<file path="src/rtl/cs_dac_i2s_tx.sv">
// I2S transmitter for CS4344-family DACs: serialises a double-buffered stereo frame, MSB first.
// Optional CS_DAC_TX_UNDERRUN_REPEAT_EN: an underrun repeats the last transmitted frame.
module cs_dac_i2s_tx #(
  parameter int unsigned AUDIO_WIDTH_P = 24,
  parameter int unsigned SLOT_WIDTH_P  = 32,
  parameter int unsigned SCLK_DIV_P    = 4
) (
  input  logic                     clk,
  input  logic                     rst_n,
  input  logic                     cr_enable,
  input  logic [AUDIO_WIDTH_P-1:0] dac_data,
  input  logic                     dac_valid,
  output logic                     dac_ready,
  input  logic                     dac_last,
  output logic                     i2s_sclk,
  output logic                     i2s_lrck,
  output logic                     i2s_sdata,
  output logic                     sr_underrun,
  output logic                     sr_seq_error,
  output logic [15:0]              sr_underrun_count
);

  localparam int unsigned FrameBits = 2 * SLOT_WIDTH_P;
  localparam int unsigned BitW      = $clog2(FrameBits);
  localparam int unsigned DivW      = (SCLK_DIV_P > 1) ? $clog2(SCLK_DIV_P) : 1;

  localparam logic [BitW-1:0] LastBit  = BitW'(FrameBits - 1);
  localparam logic [BitW-1:0] SlotBits = BitW'(SLOT_WIDTH_P);
  localparam logic [BitW-1:0] AudBits  = BitW'(AUDIO_WIDTH_P);
  localparam logic [DivW-1:0] DivLast  = DivW'(SCLK_DIV_P - 1);
  localparam logic [AUDIO_WIDTH_P-1:0] MsbMask = {1'b1, {(AUDIO_WIDTH_P-1){1'b0}}};

  logic [DivW-1:0]          div_q, div_d;
  logic                     sclk_q, sclk_d;
  logic                     lrck_q, lrck_d;
  logic                     sdata_q, sdata_d;
  logic [BitW-1:0]          bit_q, bit_d;
  logic [AUDIO_WIDTH_P-1:0] left_buf_q, left_buf_d;
  logic [AUDIO_WIDTH_P-1:0] right_buf_q, right_buf_d;
  logic                     full_q, full_d;
  logic                     exp_ch_q, exp_ch_d;
  logic [AUDIO_WIDTH_P-1:0] left_sh_q, left_sh_d;
  logic [AUDIO_WIDTH_P-1:0] right_sh_q, right_sh_d;
  logic                     urun_q, urun_d;
  logic                     seq_err_q, seq_err_d;
  logic [15:0]              urun_cnt_q, urun_cnt_d;

  logic                     tick;
  logic                     fall_tick;
  logic                     frame_start;
  logic                     accept;
  logic [BitW-1:0]          bit_nxt;
  logic                     chan_nxt;
  logic [BitW-1:0]          pos;
  logic [AUDIO_WIDTH_P-1:0] sel_sample;
  logic [AUDIO_WIDTH_P-1:0] sel_mask;
  logic                     bit_out;

  assign tick        = cr_enable && (div_q == DivLast);
  assign fall_tick   = tick && sclk_q;
  assign bit_nxt     = (bit_q == LastBit) ? '0 : bit_q + BitW'(1);
  assign frame_start = fall_tick && (bit_nxt == '0);
  assign chan_nxt    = (bit_nxt >= SlotBits);
  assign pos         = chan_nxt ? (bit_nxt - SlotBits) : bit_nxt;
  assign sel_sample  = chan_nxt ? right_sh_q : left_sh_q;

  // Slot position 0 is the I2S one-bit delay; positions 1..W walk MSB to LSB.
  assign sel_mask = MsbMask >> (pos - BitW'(1));
  assign bit_out  = (pos != '0) && (pos <= AudBits) && (|(sel_sample & sel_mask));

  assign dac_ready = cr_enable && !full_q;
  assign accept    = dac_valid && dac_ready;

  always_comb begin
    div_d       = div_q;
    sclk_d      = sclk_q;
    lrck_d      = lrck_q;
    sdata_d     = sdata_q;
    bit_d       = bit_q;
    left_buf_d  = left_buf_q;
    right_buf_d = right_buf_q;
    full_d      = full_q;
    exp_ch_d    = exp_ch_q;
    left_sh_d   = left_sh_q;
    right_sh_d  = right_sh_q;
    urun_d      = 1'b0;
    seq_err_d   = 1'b0;
    urun_cnt_d  = urun_cnt_q;

    if (!cr_enable) begin
      div_d       = '0;
      sclk_d      = 1'b0;
      lrck_d      = 1'b0;
      sdata_d     = 1'b0;
      bit_d       = LastBit;
      left_buf_d  = '0;
      right_buf_d = '0;
      full_d      = 1'b0;
      exp_ch_d    = 1'b0;
`ifdef CS_DAC_TX_UNDERRUN_REPEAT_EN
      left_sh_d   = left_sh_q;
      right_sh_d  = right_sh_q;
`else
      left_sh_d   = '0;
      right_sh_d  = '0;
`endif
    end else begin
      div_d = tick ? '0 : div_q + DivW'(1);
      if (tick) begin
        sclk_d = ~sclk_q;
      end
      if (fall_tick) begin
        bit_d   = bit_nxt;
        lrck_d  = chan_nxt;
        sdata_d = bit_out;
      end

      // Uses the pre-update full flag, so a right sample landing on this edge waits a frame.
      if (frame_start) begin
        if (full_q) begin
          left_sh_d  = left_buf_q;
          right_sh_d = right_buf_q;
          full_d     = 1'b0;
        end else begin
`ifdef CS_DAC_TX_UNDERRUN_REPEAT_EN
          left_sh_d  = left_sh_q;
          right_sh_d = right_sh_q;
`else
          left_sh_d  = '0;
          right_sh_d = '0;
`endif
          urun_d = 1'b1;
          if (urun_cnt_q != 16'hFFFF) begin
            urun_cnt_d = urun_cnt_q + 16'd1;
          end
        end
      end

      if (accept) begin
        if (dac_last == exp_ch_q) begin
          if (!exp_ch_q) begin
            left_buf_d = dac_data;
            exp_ch_d   = 1'b1;
          end else begin
            right_buf_d = dac_data;
            exp_ch_d    = 1'b0;
            full_d      = 1'b1;
          end
        end else begin
          seq_err_d = 1'b1;
          // A stray left while waiting for right resynchronises on the newest left.
          if (!dac_last) begin
            left_buf_d = dac_data;
          end
        end
      end
    end
  end

  always_ff @(posedge clk or negedge rst_n) begin
    if (!rst_n) begin
      div_q       <= '0;
      sclk_q      <= 1'b0;
      lrck_q      <= 1'b0;
      sdata_q     <= 1'b0;
      bit_q       <= LastBit;
      left_buf_q  <= '0;
      right_buf_q <= '0;
      full_q      <= 1'b0;
      exp_ch_q    <= 1'b0;
      left_sh_q   <= '0;
      right_sh_q  <= '0;
      urun_q      <= 1'b0;
      seq_err_q   <= 1'b0;
      urun_cnt_q  <= '0;
    end else begin
      div_q       <= div_d;
      sclk_q      <= sclk_d;
      lrck_q      <= lrck_d;
      sdata_q     <= sdata_d;
      bit_q       <= bit_d;
      left_buf_q  <= left_buf_d;
      right_buf_q <= right_buf_d;
      full_q      <= full_d;
      exp_ch_q    <= exp_ch_d;
      left_sh_q   <= left_sh_d;
      right_sh_q  <= right_sh_d;
      urun_q      <= urun_d;
      seq_err_q   <= seq_err_d;
      urun_cnt_q  <= urun_cnt_d;
    end
  end

  assign i2s_sclk          = sclk_q;
  assign i2s_lrck          = lrck_q;
  assign i2s_sdata         = sdata_q;
  assign sr_underrun       = urun_q;
  assign sr_seq_error      = seq_err_q;
  assign sr_underrun_count = urun_cnt_q;

endmodule
</file>
<file path="config.mk">
export PLATFORM = asap7
export DESIGN_NAME = cs_dac_i2s_tx
export DESIGN_NICKNAME = d
export VERILOG_FILES = /design/src/rtl/cs_dac_i2s_tx.sv
export SDC_FILE = /design/constraint.sdc
export NUM_CORES = 1
export LEC_CHECK = 0
export BUFFER_PORTS_ARGS = -buffer_cell BUFx2_ASAP7_75t_R
export CAP_MARGIN = 20
export CORE_UTILIZATION = 50
export CORNER = WC
export DETAILED_ROUTE_END_ITERATION = 10
export GPL_TIMING_DRIVEN = 0
export PLACE_DENSITY = 0.79
export SLEW_MARGIN = 20
export SYNTH_ARGS = -nofsm -noshare
export SYNTH_HDL_FRONTEND = slang
export SYNTH_SLANG_ARGS = --single-unit
</file>
<file path="constraint.sdc">
# times in ps, capacitances in fF
create_clock -name clk -period 705 [get_ports clk]
set_input_delay 70.5 -clock clk [delete_from_list [all_inputs] [get_ports clk]]
set_output_delay 70.5 -clock clk [all_outputs]
set_load 5 [all_outputs]
</file>
# Word level (Yosys, flattened, before mapping)
# Cells that the tools add are included.
# totals
ff_bits	127
inputBits	29
out_inout_bits	22
word_cells	95
# op_classes
n_addsub	5
magnitude_cmp	2
n_eq_ne	12
n_shift	1
mux	43
bitwise	3
n_reduce_logical	15
# ops
op	n
24-bit 2-to-1 mux	16
24-bit bitwise AND	1
6-bit 2-to-1 mux	4
24-bit OR reduction	1
24-bit by 6-bit right shift with 24-bit output (first input constant)	1
1-bit 2-to-1 mux	21
16-bit by 1-bit adder with 16-bit output (second input constant)	1
16-bit inequality test (second input constant)	1
2-bit by 1-bit inequality test with 1-bit output (second input constant)	6
1-bit logical AND	7
6-bit by 1-bit adder with 6-bit output (second input constant)	1
6-bit == test (second input constant)	1
6-bit greater-or-equal comparator (second input constant)	1
6-bit by 5-bit less-or-equal comparator with 1-bit output (second input constant)	1
6-bit zero test	1
3-bit AND reduction	2
6-bit nonzero test	1
6-bit by 1-bit subtractor with 6-bit output (second input constant)	1
6-bit subtractor (second input constant)	1
2-bit 2-to-1 mux	2
4-bit AND reduction	1
3-bit by 2-bit inequality test with 1-bit output (second input constant)	1
3-bit inequality test (second input constant)	1
2-bit by 1-bit adder with 2-bit output (second input constant)	1
5 further kinds	6

# Depth between registers and ports, before layout
# Gate-level depths: netlist (run 1).
# logic_depth
word_depth	11
mapped_depth	9
mapped_depth_nobuf	6

# Worst setup path after synthesis (run 1)
# OpenSTA, ideal clock, no wires.
# synth_timing
path_kind	register -> register
from	register bit_q[2]
to	register urun_cnt_q[11], in the netlist sr_underrun_count[11]
setup_time_ps	39.8
t_arrival_ps	467.2
required_ps	665.2
path_slack_ps	198.0
stages_incl_launch_ff	9
synth_period_minus_slack_ps	507.0
cell_sequence	DFFASRHQNx1 -> BUFx6f -> OR5x1 -> BUFx3 -> OR4x1 -> OR3x1 -> OR3x1 -> OR2x2 -> XNOR2x1
# synth_between
elab_chain_cells	5
word_cells_on_any_way	6
cone_classes	1 x add/sub; 1 x eq/ne; 1 x mux; 3 x reduce/logical
# synth_rtl
element	line	text
start: declaration	37	logic [BitW-1:0] bit_q, bit_d;
start signal: assignment	166	bit_q <= LastBit;
start signal: assignment	181	bit_q <= bit_d;
6-bit by 1-bit adder with 6-bit output or 6-bit == test (tied branches)	61	assign bit_nxt = (bit_q == LastBit) ? '0 : bit_q + BitW'(1);
6-bit 2-to-1 mux *	61	
6-bit zero test *	62	assign frame_start = fall_tick && (bit_nxt == '0);
1-bit logical AND *	62	
4-bit AND reduction (no source line) *	n/a	
end signal: assignment	190	urun_cnt_q <= urun_cnt_d;
end: declaration	46	logic [15:0] urun_cnt_q, urun_cnt_d;
# Every way passes the cells marked *; elsewhere a longest branch is shown, timed or not.
# A chain may end at the register's enable or synchronous reset.

# Final worst setup path (run 1)
# Same ends and word-level chain as after synthesis.

==> results.ini, run 1 <==
[status]
status = finished clean

[global_routing]
grt_max_degree = 58
track_usage_pct = 9.76
grt_pass1_wl_mm = 3.01
grt_pass1_vias = 5868
overflow = 0

[critical_path]
critPathCaptureType = register
crit_start = bit_q[2]
crit_top_cell = OR3x1
cpLargestDelayFamily = simple AND/OR/NAND/NOR gates
crit_buf_inv = 2
path_max_fanout = 10
timing.rr.start = bit_q[2]
critical_path_class = reg -> reg
crit_arrival_ps = 626
critPathLaunchType = register
max_stage_delay_ps = 92
crit_slowest_cell = DFFASRHQNx1
worstPathCellList = BUFx6f, OR5x1, BUFx3, OR4x1, OR3x1, OR3x1, OR2x2, XNOR2x1
cp.required_ps = 793

[place]
gp_congestion = 0.592
port_buffers = 49
place_ws_ps = 172
dp_hpwl_mm = 1.36

[timing]
layout_setup_ws_ps = 166
final-max-slew-violation-count = 0
fmax_mhz = 1860
tns_ps = 0
finalHoldViolations = 0
final.period_utilization_pct = 76.4
fin_skew_ps = 8.75
rsz0062_at_grt = false
setup_viol = 0
min_period_ps = 539
worst-slew-pin-transition_ps = 122
relSlewSlack_pct = 61.7

[floorplan]
dieArea_um2 = 241
core_area_um2 = 178
rows = 49
io_pins = 51
fp.dieW_um = 15.5
start_util_pct = 51.3
die_height_um = 15.5

[clocking]
htreeDepth = 4
clock-sinks = 127
clk_pin_slew_ps = 21
clockBufferDepth = 2
root_buffer = BUFx4
cts_resized = 0
cts_buffers = 17
cts_tree = built
clock_latency_ps = 123

[synthesis]
yosysWarnings = 1
synth_compound_area_share_pct = 20.2
synth_xor_area_share_pct = 3.19
synth_commonest_cells = DFFASRHQNx1, BUFx2, NAND2x1
netlist_area_um2 = 91.3
synth_most_common_cell = DFFASRHQNx1
yosys.area.top_type_share_pct = 52.7
synth-simple-area-share_pct = 14.2
synthAdderAreaFrac_pct = 0
yosysSeqAreaShare_pct = 52.7
ys_types = 32
synth_comb_area_leader = compound AO/OA/AOI/OAI gates
syn_avg_cell_area_um2 = 0.160
async_flop_share_pct = 100
synth_top_area_cell = DFFASRHQNx1
synthCells = 572
synth-main-ff-cell = DFFASRHQNx1
ys_seq_elements = 127
synth_area_leaders = DFFASRHQNx1, OA211x2, OAI22x1

[layout]
antenna_cells = 0
post_route_cells_drive_above_1_share_pct = 36.1
synthToLayoutAreaGrowth_pct = 20.2
num-nets-final = 802
fin_util_pct = 61.7
n_fill_cell = 877

[flow_run]
maxCapViolations = 0

[power_and_ir_drop]
p_leak_nw = 1200
p_per_area_nw_per_um2 = 2820
vdd_drop_max_v = 0.00145

[detailed_routing]
firstDrtPassIters = 4
wl_per_cell_um = 2.12
viasPerCell = 7.09
ant_nets = 0
num_vias = 6271
post-route-drc-count = 0
routed_wl_mm = 1.87
drt_first_iter_violations = 144

[hold_path]
hold_class = in -> reg
worstHoldStart = dac_last

routing by layer:
metal / vias to the layer above / routed length, um / GRT usage (%)
M7: - / 0 / 0
M6: 0 / 0 / 0
M3: 441 / 956 / 19.9
M2: 3571 / 650 / 22.2
M1: 2201 / - / -
M5: 2 / 47 / 2.63
M4: 56 / 219 / 3.02
registers in the layout (all words and copies together) (netlist names), 2 cells and up:
name / count
div_q: 2
left_sh_q: 24
right_buf_q: 24
left_buf_q: 24
bit_q: 6
sr_underrun_count: 16
right_sh_q: 24
final timing paths:
check | endpoint | slack [ps] | depth (start not counted)
setup / recovery | sr_underrun_count[11] | 166 | 8
hold / removal | sr_seq_error | 16 | 3
setup reg to reg | sr_underrun_count[11] | 166 | 8
hold reg to reg | right_sh_q[19] | 81 | 1
max in group asynchronous | left_sh_q[4] | 579 | 5
min in group asynchronous | exp_ch_q | 22 | 4
kinds of logic (layout without fill, tap and decap cells):
group | count (synthesis) | after routing
xor+xnor | 18 | 18
simple gates | 142 | 142
flops | 127 | 127
buf+inv | 139 | 227
compound gates | 145 | 145
other cells | 1 | 127
layout make-up:
| class | count | area [um2] | area share (%) |
|---|---|---|---|
| flip-flops and latches | 127 | 48.1 | 43.9 |
| inverters | 50 | 2.19 | 1.99 |
| tie cells | 127 | 5.55 | 5.06 |
| clock buffers | 25 | 4.55 | 4.14 |
| well taps | 98 | 2.86 | 2.60 |
| clock inverters | 7 | 0.583 | 0.531 |
| repair buffers | 56 | 4.91 | 4.48 |
| plain buffers | 89 | 6.68 | 6.08 |
| multi-input cells | 305 | 34.3 | 31.2 |
worst reg2reg max path, stage delays in order (launching register included):
cell and delay [ps]:
DFFASRHQNx1 92, BUFx6f 40, OR5x1 71, BUFx3 40
OR4x1 70, OR3x1 68, OR3x1 61, OR2x2 44
XNOR2x1 19
placed cells by master (no fill, tap or decap), types with 2 or more instances in the layout:
master	n
DFFASRHQNx1	127
BUFx2	136
OR3x1	12
TIEHIx1	127
OAI21x1	11
INVx1	50
OA211x2	61
INVx3	4
BUFx3	8
AND3x1	12
OAI22x1	48
OR5x1	4
XNOR2x2	15
OA21x2	8
BUFx24	2
XNOR2x1	2
AND2x2	8
AND5x1	5
BUFx10	19
AO21x1	10
OR2x2	11
NOR2x1	4
NAND2x1	71
OR4x1	13
INVx5	2
BUFx8	3
power by group:
part           internal [mW]  switching [mW]
clock                  0.106          0.0662
sequential             0.102         0.00306
combinational         0.0122          0.0184
what timing repair did:
item	in CTS	in global routing
setup buffers	0	0
hold buffers	4	1
hold endpoints to repair	22	7
per-stage QoR:
step | cells | area, um2 | power (mW) | hold WS, ps
6_report | 884 | 110 | 0.309 | 16.4
5_1_grt | 884 | 110 | 0.317 | 12.1
4_1_cts | 883 | 110 | 0.310 | 1.28
3_5_place_dp | 847 | 104 | 0.138 | 75.6
3_3_place_gp | 845 | 103 | 0.136 | 82.6
2_1_floorplan | 698 | 96.9 | 0.128 | 27.7
Power figures use the tool's default switching activity.
==> run 2, diff against run 1 <==
--- a/config.mk
+++ b/config.mk
@@ -5,6 +5,7 @@
 export SDC_FILE = /design/constraint.sdc
 export NUM_CORES = 1
 export LEC_CHECK = 0
+export ABC_AREA = 1
 export BUFFER_PORTS_ARGS = -buffer_cell BUFx2_ASAP7_75t_R
 export CAP_MARGIN = 20
 export CORE_UTILIZATION = 50
==> constraint.sdc (replaced) <==
# times in ps, capacitances in fF
create_clock -name clk -period 520 [get_ports clk]
set_input_delay 52 -clock clk [delete_from_list [all_inputs] [get_ports clk]]
set_output_delay 52 -clock clk [all_outputs]
set_load 5 [all_outputs]
==> results.ini, run 2 <==
[synthesis]
synth_xor_area_share_pct = 1.96
synth-main-ff-cell = DFFASRHQNx1
synth_comb_area_leader = simple AND/OR/NAND/NOR gates
yosys.area.top_type_share_pct = 48.7
synthAdderAreaFrac_pct = 0
synth_area_leaders = DFFASRHQNx1, AO32x1, INVx1
async_flop_share_pct = 100
synth-simple-area-share_pct = 18.7
synth_compound_area_share_pct = 17.5
syn_avg_cell_area_um2 = 0.141
synth_top_area_cell = DFFASRHQNx1
synth_most_common_cell = INVx1
yosysWarnings = 1
ys_seq_elements = 127
netlist_area_um2 = 98.9
yosysSeqAreaShare_pct = 48.7
ys_types = 33
synthCells = 701
synth_commonest_cells = INVx1, DFFASRHQNx1, BUFx2

[detailed_routing]
post-route-drc-count = 0
drt_first_iter_violations = 174
ant_nets = 0
firstDrtPassIters = 6
routed_wl_mm = 2.00
wl_m4_um = 236
viasPerCell = 6.61
dr_wl_m3_um = 996
wl_m2_um = 717
wl_per_cell_um = 1.87
num_vias = 7073

[clocking]
clock_latency_ps = 127
clockBufferDepth = 2
clock-sinks = 127
htreeDepth = 4
cts_buffers = 17
clk_pin_slew_ps = 22
root_buffer = BUFx4
cts_tree = built

[critical_path]
critPathCaptureType = register
worstPathCellList = AND3x1, NAND2x1, AND2x2, INVx1, BUFx2, AND3x1, AO21x1
critical_path_class = reg -> reg
crit_top_cell = AND3x1
critPathLaunchType = register
crit_arrival_ps = 601
reg2reg_depth = 7
r2r_slack_ps = 11
path_max_fanout = 10
max_stage_delay_ps = 136
timing.rr.start = full_q
reg2reg_to = left_buf_q[22]
cp.required_ps = 612
crit_slowest_cell = DFFASRHQNx1

[place]
place_ws_ps = -40.3
port_buffers = 49
placed_area_um2 = 112
gp_congestion = 0.610
dp_hpwl_mm = 1.43
dp.cells = 980

[power_and_ir_drop]
p_switching_mw = 0.132
total_power_mw = 0.452
p_leak_nw = 1290
seqPwrFrac_pct = 33.7
p_per_area_nw_per_um2 = 3710
p_int_mw = 0.318
combPwrFrac_pct = 13.7
switching_share_pct = 29.3
clkPwrFrac_pct = 52.6
vdd_drop_max_v = 0.00163

[floorplan]
core_area_um2 = 193
dieArea_um2 = 258
rows = 51
io_pins = 51
start_util_pct = 51.3
fp.dieW_um = 16.1
die_height_um = 16.1

[timing]
relSlewSlack_pct = 59.5
min_period_ps = 509
final-max-slew-violation-count = 0
layout_setup_ws_ps = 11.2
setup_viol = 0
finalHoldViolations = 0
worst-slew-pin-transition_ps = 130
rsz0062_at_grt = false
whs_ps = 4.51
fmax_mhz = 1970
final.period_utilization_pct = 97.8
tns_ps = 0
fin_skew_ps = 11.0

[hold_path]
worstHoldPathCells = 4
hold_class = in -> reg
hold_end = left_buf_q[15]
worstHoldStart = dac_data[15]

[layout]
antenna_cells = 0
layout_common_cells = BUFx2, INVx1, DFFASRHQNx1, TIEHIx1, AO21x1
post_route_cells_drive_above_1_share_pct = 28.4
layout_commonest_cell = BUFx2
num-nets-final = 985
design_area_um2 = 122
fin_cells = 1070
fin_util_pct = 63.2
synthToLayoutAreaGrowth_pct = 23.1

[global_routing]
overflow = 0
grt_pass1_vias = 6410
grt_pass1_wl_mm = 3.20
track_usage_pct = 9.71
grt_max_degree = 60

[status]
status = finished clean

[flow_run]
maxCapViolations = 0

-- run 2: cell type report --
class	count	area, um2
plain buffers	86	6.72
clock buffers	24	4.58
clock inverters	7	0.583
fillers	1002	70.8
inverters	139	6.20
multi-input cells	348	38.1
flip-flops and latches	127	48.1
well taps	102	2.97
tie cells	127	5.55
repair buffers	110	8.94
-- run 2: kinds of logic after synthesis --
kind of cell | Yosys count
buffers and inverters | 225
AND/OR/NAND/NOR | 174
AO/OA/AOI/OAI | 162
flip-flops | 127
XOR/XNOR | 12
other | 1
-- run 2: what timing repair did --
action,CTS,global route
hold buffers,35,12
gates cloned,0,0
endpoints found under the hold margin,178,20
setup buffers,5,7
gates resized for setup,3,3
setup endpoints to repair,62,18
pin swaps,2,3
-- run 2: power groups by stage --
| stage | combinational, mW | sequential (mW) | clock, mW |
|---|---|---|---|
| CTS | 0.0590 | 0.152 | 0.239 |
| global placement | 0.0526 | 0.155 | 0 |
| floorplan | 0.0384 | 0.155 | 0 |
| global route | 0.0650 | 0.152 | 0.247 |
| finish | 0.0619 | 0.152 | 0.237 |
| detailed placement | 0.0549 | 0.155 | 0 |
-- run 2: metal layers --
metal  vias up  track usage, %  part of all wire (%)
M6           0               0                     0
M1        2625               -                     -
M2        3879            22.9                    36
M5           0            2.59                   2.3
M4          50            2.50                    12
M3         519            19.6                    50
M7           -               0                     0
-- run 2: worst max-delay path, delay by kind of cell (launching register included) --
kind | cells | cell delay (ps)
AND/OR/NAND/NOR | 4 | 185
AO/OA/AOI/OAI | 1 | 26
flip-flops | 1 | 136
buffers and inverters | 2 | 122
-- run 2: worst max-delay path by stage --
stage / end / startpoint / cells past startpoint / slack, ps
floorplan: sr_underrun_count[11] / sr_underrun_count[0] / 10 / 40
global placement: bit_q[0] / rst_n / 1 / -54
detailed placement: left_sh_q[7] / bit_q[5] / 8 / -40
CTS: sr_underrun_count[14] / sr_underrun_count[0] / 9 / 3
global route: left_buf_q[10] / full_q / 7 / 0.3
finish: left_buf_q[22] / full_q / 7 / 11
==> run 3, diff against run 2 <==
--- a/config.mk
+++ b/config.mk
@@ -10,6 +10,7 @@
 export CAP_MARGIN = 20
 export CORE_UTILIZATION = 50
 export CORNER = WC
+export CTS_BUF_LIST = BUFx16f_ASAP7_75t_R
 export DETAILED_ROUTE_END_ITERATION = 10
 export GPL_TIMING_DRIVEN = 0
 export PLACE_DENSITY = 0.79
==> results.ini, run 3 (synthesis gave the netlist of run 2 again) <==
[power_and_ir_drop]
combPwrFrac_pct = 11.7
p_switching_mw = 0.145
p_leak_nw = 1280
p_per_area_nw_per_um2 = 4150
switching_share_pct = 29.2
seqPwrFrac_pct = 30.7
vdd_drop_max_v = 0.00281
p_int_mw = 0.351
clkPwrFrac_pct = 57.6

[critical_path]
worstPathCellList = BUFx6f, NOR2x2, NAND2x1, OAI21x1, NAND2x2, BUFx2, AOI21x1, AOI21x1, AOI21x1, NOR3x1, OAI21x1
critPathCaptureType = register
critical_path_class = reg -> reg
path_max_fanout = 8
crit_top_cell = AOI21x1
crit_slowest_cell = DFFASRHQNx1
critPathLaunchType = register
crit_start = bit_q[0]
crit_arrival_ps = 562
timing.rr.start = bit_q[0]
cp.required_ps = 570
r2r_slack_ps = 8
max_stage_delay_ps = 92

[global_routing]
track_usage_pct = 9.72
grt_max_degree = 60
grt_pass1_vias = 6303
grt_pass1_wl_mm = 3.19
overflow = 0

[timing]
setup_viol = 0
layout_setup_ws_ps = 8.00
relSlewSlack_pct = 65.5
whs_ps = 15.4
tns_ps = 0
fmax_mhz = 1950
final.period_utilization_pct = 98.5
worst-slew-pin-transition_ps = 110
final-max-slew-violation-count = 0
finalHoldViolations = 0
min_period_ps = 512
fin_skew_ps = 15.8

[layout]
post_route_cells_drive_above_1_share_pct = 25.0
layout_common_cells = BUFx2, INVx1, DFFASRHQNx1, TIEHIx1, AO21x1
antenna_cells = 0
synthToLayoutAreaGrowth_pct = 21.3
design_area_um2 = 120
num-nets-final = 942
layout_commonest_cell = BUFx2
fin_cells = 1027

[floorplan]
fp.dieW_um = 16.1
die_height_um = 16.1
start_util_pct = 51.3
dieArea_um2 = 258
io_pins = 51
core_area_um2 = 193
rows = 51

[detailed_routing]
viasPerCell = 6.76
dr_wl_m3_mm = 1.00
post-route-drc-count = 0
routed_wl_mm = 2.00
firstDrtPassIters = 4
wl_m4_um = 234
num_vias = 6942
wl_m2_um = 717
wl_per_cell_um = 1.95
drt_first_iter_violations = 223
ant_nets = 0

[place]
placed_area_um2 = 112
dp_hpwl_mm = 1.43
place_ws_ps = -40.3
dp.cells = 980
gp_congestion = 0.610
port_buffers = 49

[clocking]
clk_pin_slew_ps = 17
root_buffer = BUFx16f
clockBufferDepth = 2
clock-sinks = 127
cts_tree = built
cts_buffers = 17
clock_latency_ps = 90
htreeDepth = 4

[status]
status = finished clean

[hold_path]
hold_class = in -> reg
worstHoldStart = dac_data[21]

[flow_run]
maxCapViolations = 0

run 3: changes by cell type in the layout (fill, tap and decap cells not counted), sizes merged:
cell	delta
BUF	-50
INV	+7
run 3: metal layers:
layer / share of wire, % / track usage (%)
M2: 36 / 22.9
M3: 50 / 19.6
M4: 12 / 2.65
M5: 2.3 / 2.49
M6: 0 / 0
M7: 0 / 0
run 3: final cells by class:
class,instances,area (um2)
multi-input cells,348,38.1
well taps,102,2.97
inverters,139,6.20
tie cells,127,5.55
fillers,999,72.6
plain buffers,85,6.71
flip-flops and latches,127,48.1
repair buffers,68,5.88
clock inverters,14,0.977
clock buffers,17,5.45
run 3: final timing paths:
path | end | cells past startpoint
max in group asynchronous | bit_q[2] | 3
min in group asynchronous | right_sh_q[16] | 3
min reg2reg | left_buf_q[0] | 2
max | i2s_sdata | 11
min | left_buf_q[21] | 3
max reg2reg | i2s_sdata | 11
run 3: per-stage QoR:
step           utilization (%)  power [mW]
6_report                  62.3       0.498
3_5_place_dp              58.1       0.210
2_1_floorplan                -       0.193
5_1_grt                   62.3       0.511
4_1_cts                   61.7       0.497
3_3_place_gp              57.6       0.208
run 3: timing repair:
item                                    4_1_cts  5_1_grt
endpoints found under the setup margin       62       27
pin swaps                                     2        2
resized for setup                             3        4
setup buffers                                 4       11
hold endpoints to repair                     15        0
cloned                                        0        0
hold buffers                                  2        0
run 3: critical path, delay by kind of cell (launching register included):
family,cells,cell delay (ps)
AND/OR/NAND/NOR,4,145
flip-flops,1,92
buffers and inverters,2,85
AO/OA/AOI/OAI,5,146
run 3: power groups by stage:
stage	logic [mW]	clock network, mW	registers (mW)
final	0.0582	0.287	0.153
after global routing	0.0611	0.297	0.153
after CTS	0.0558	0.288	0.153
after detailed placement	0.0549	0	0.155
after global placement	0.0526	0	0.155
after floorplan	0.0384	0	0.155
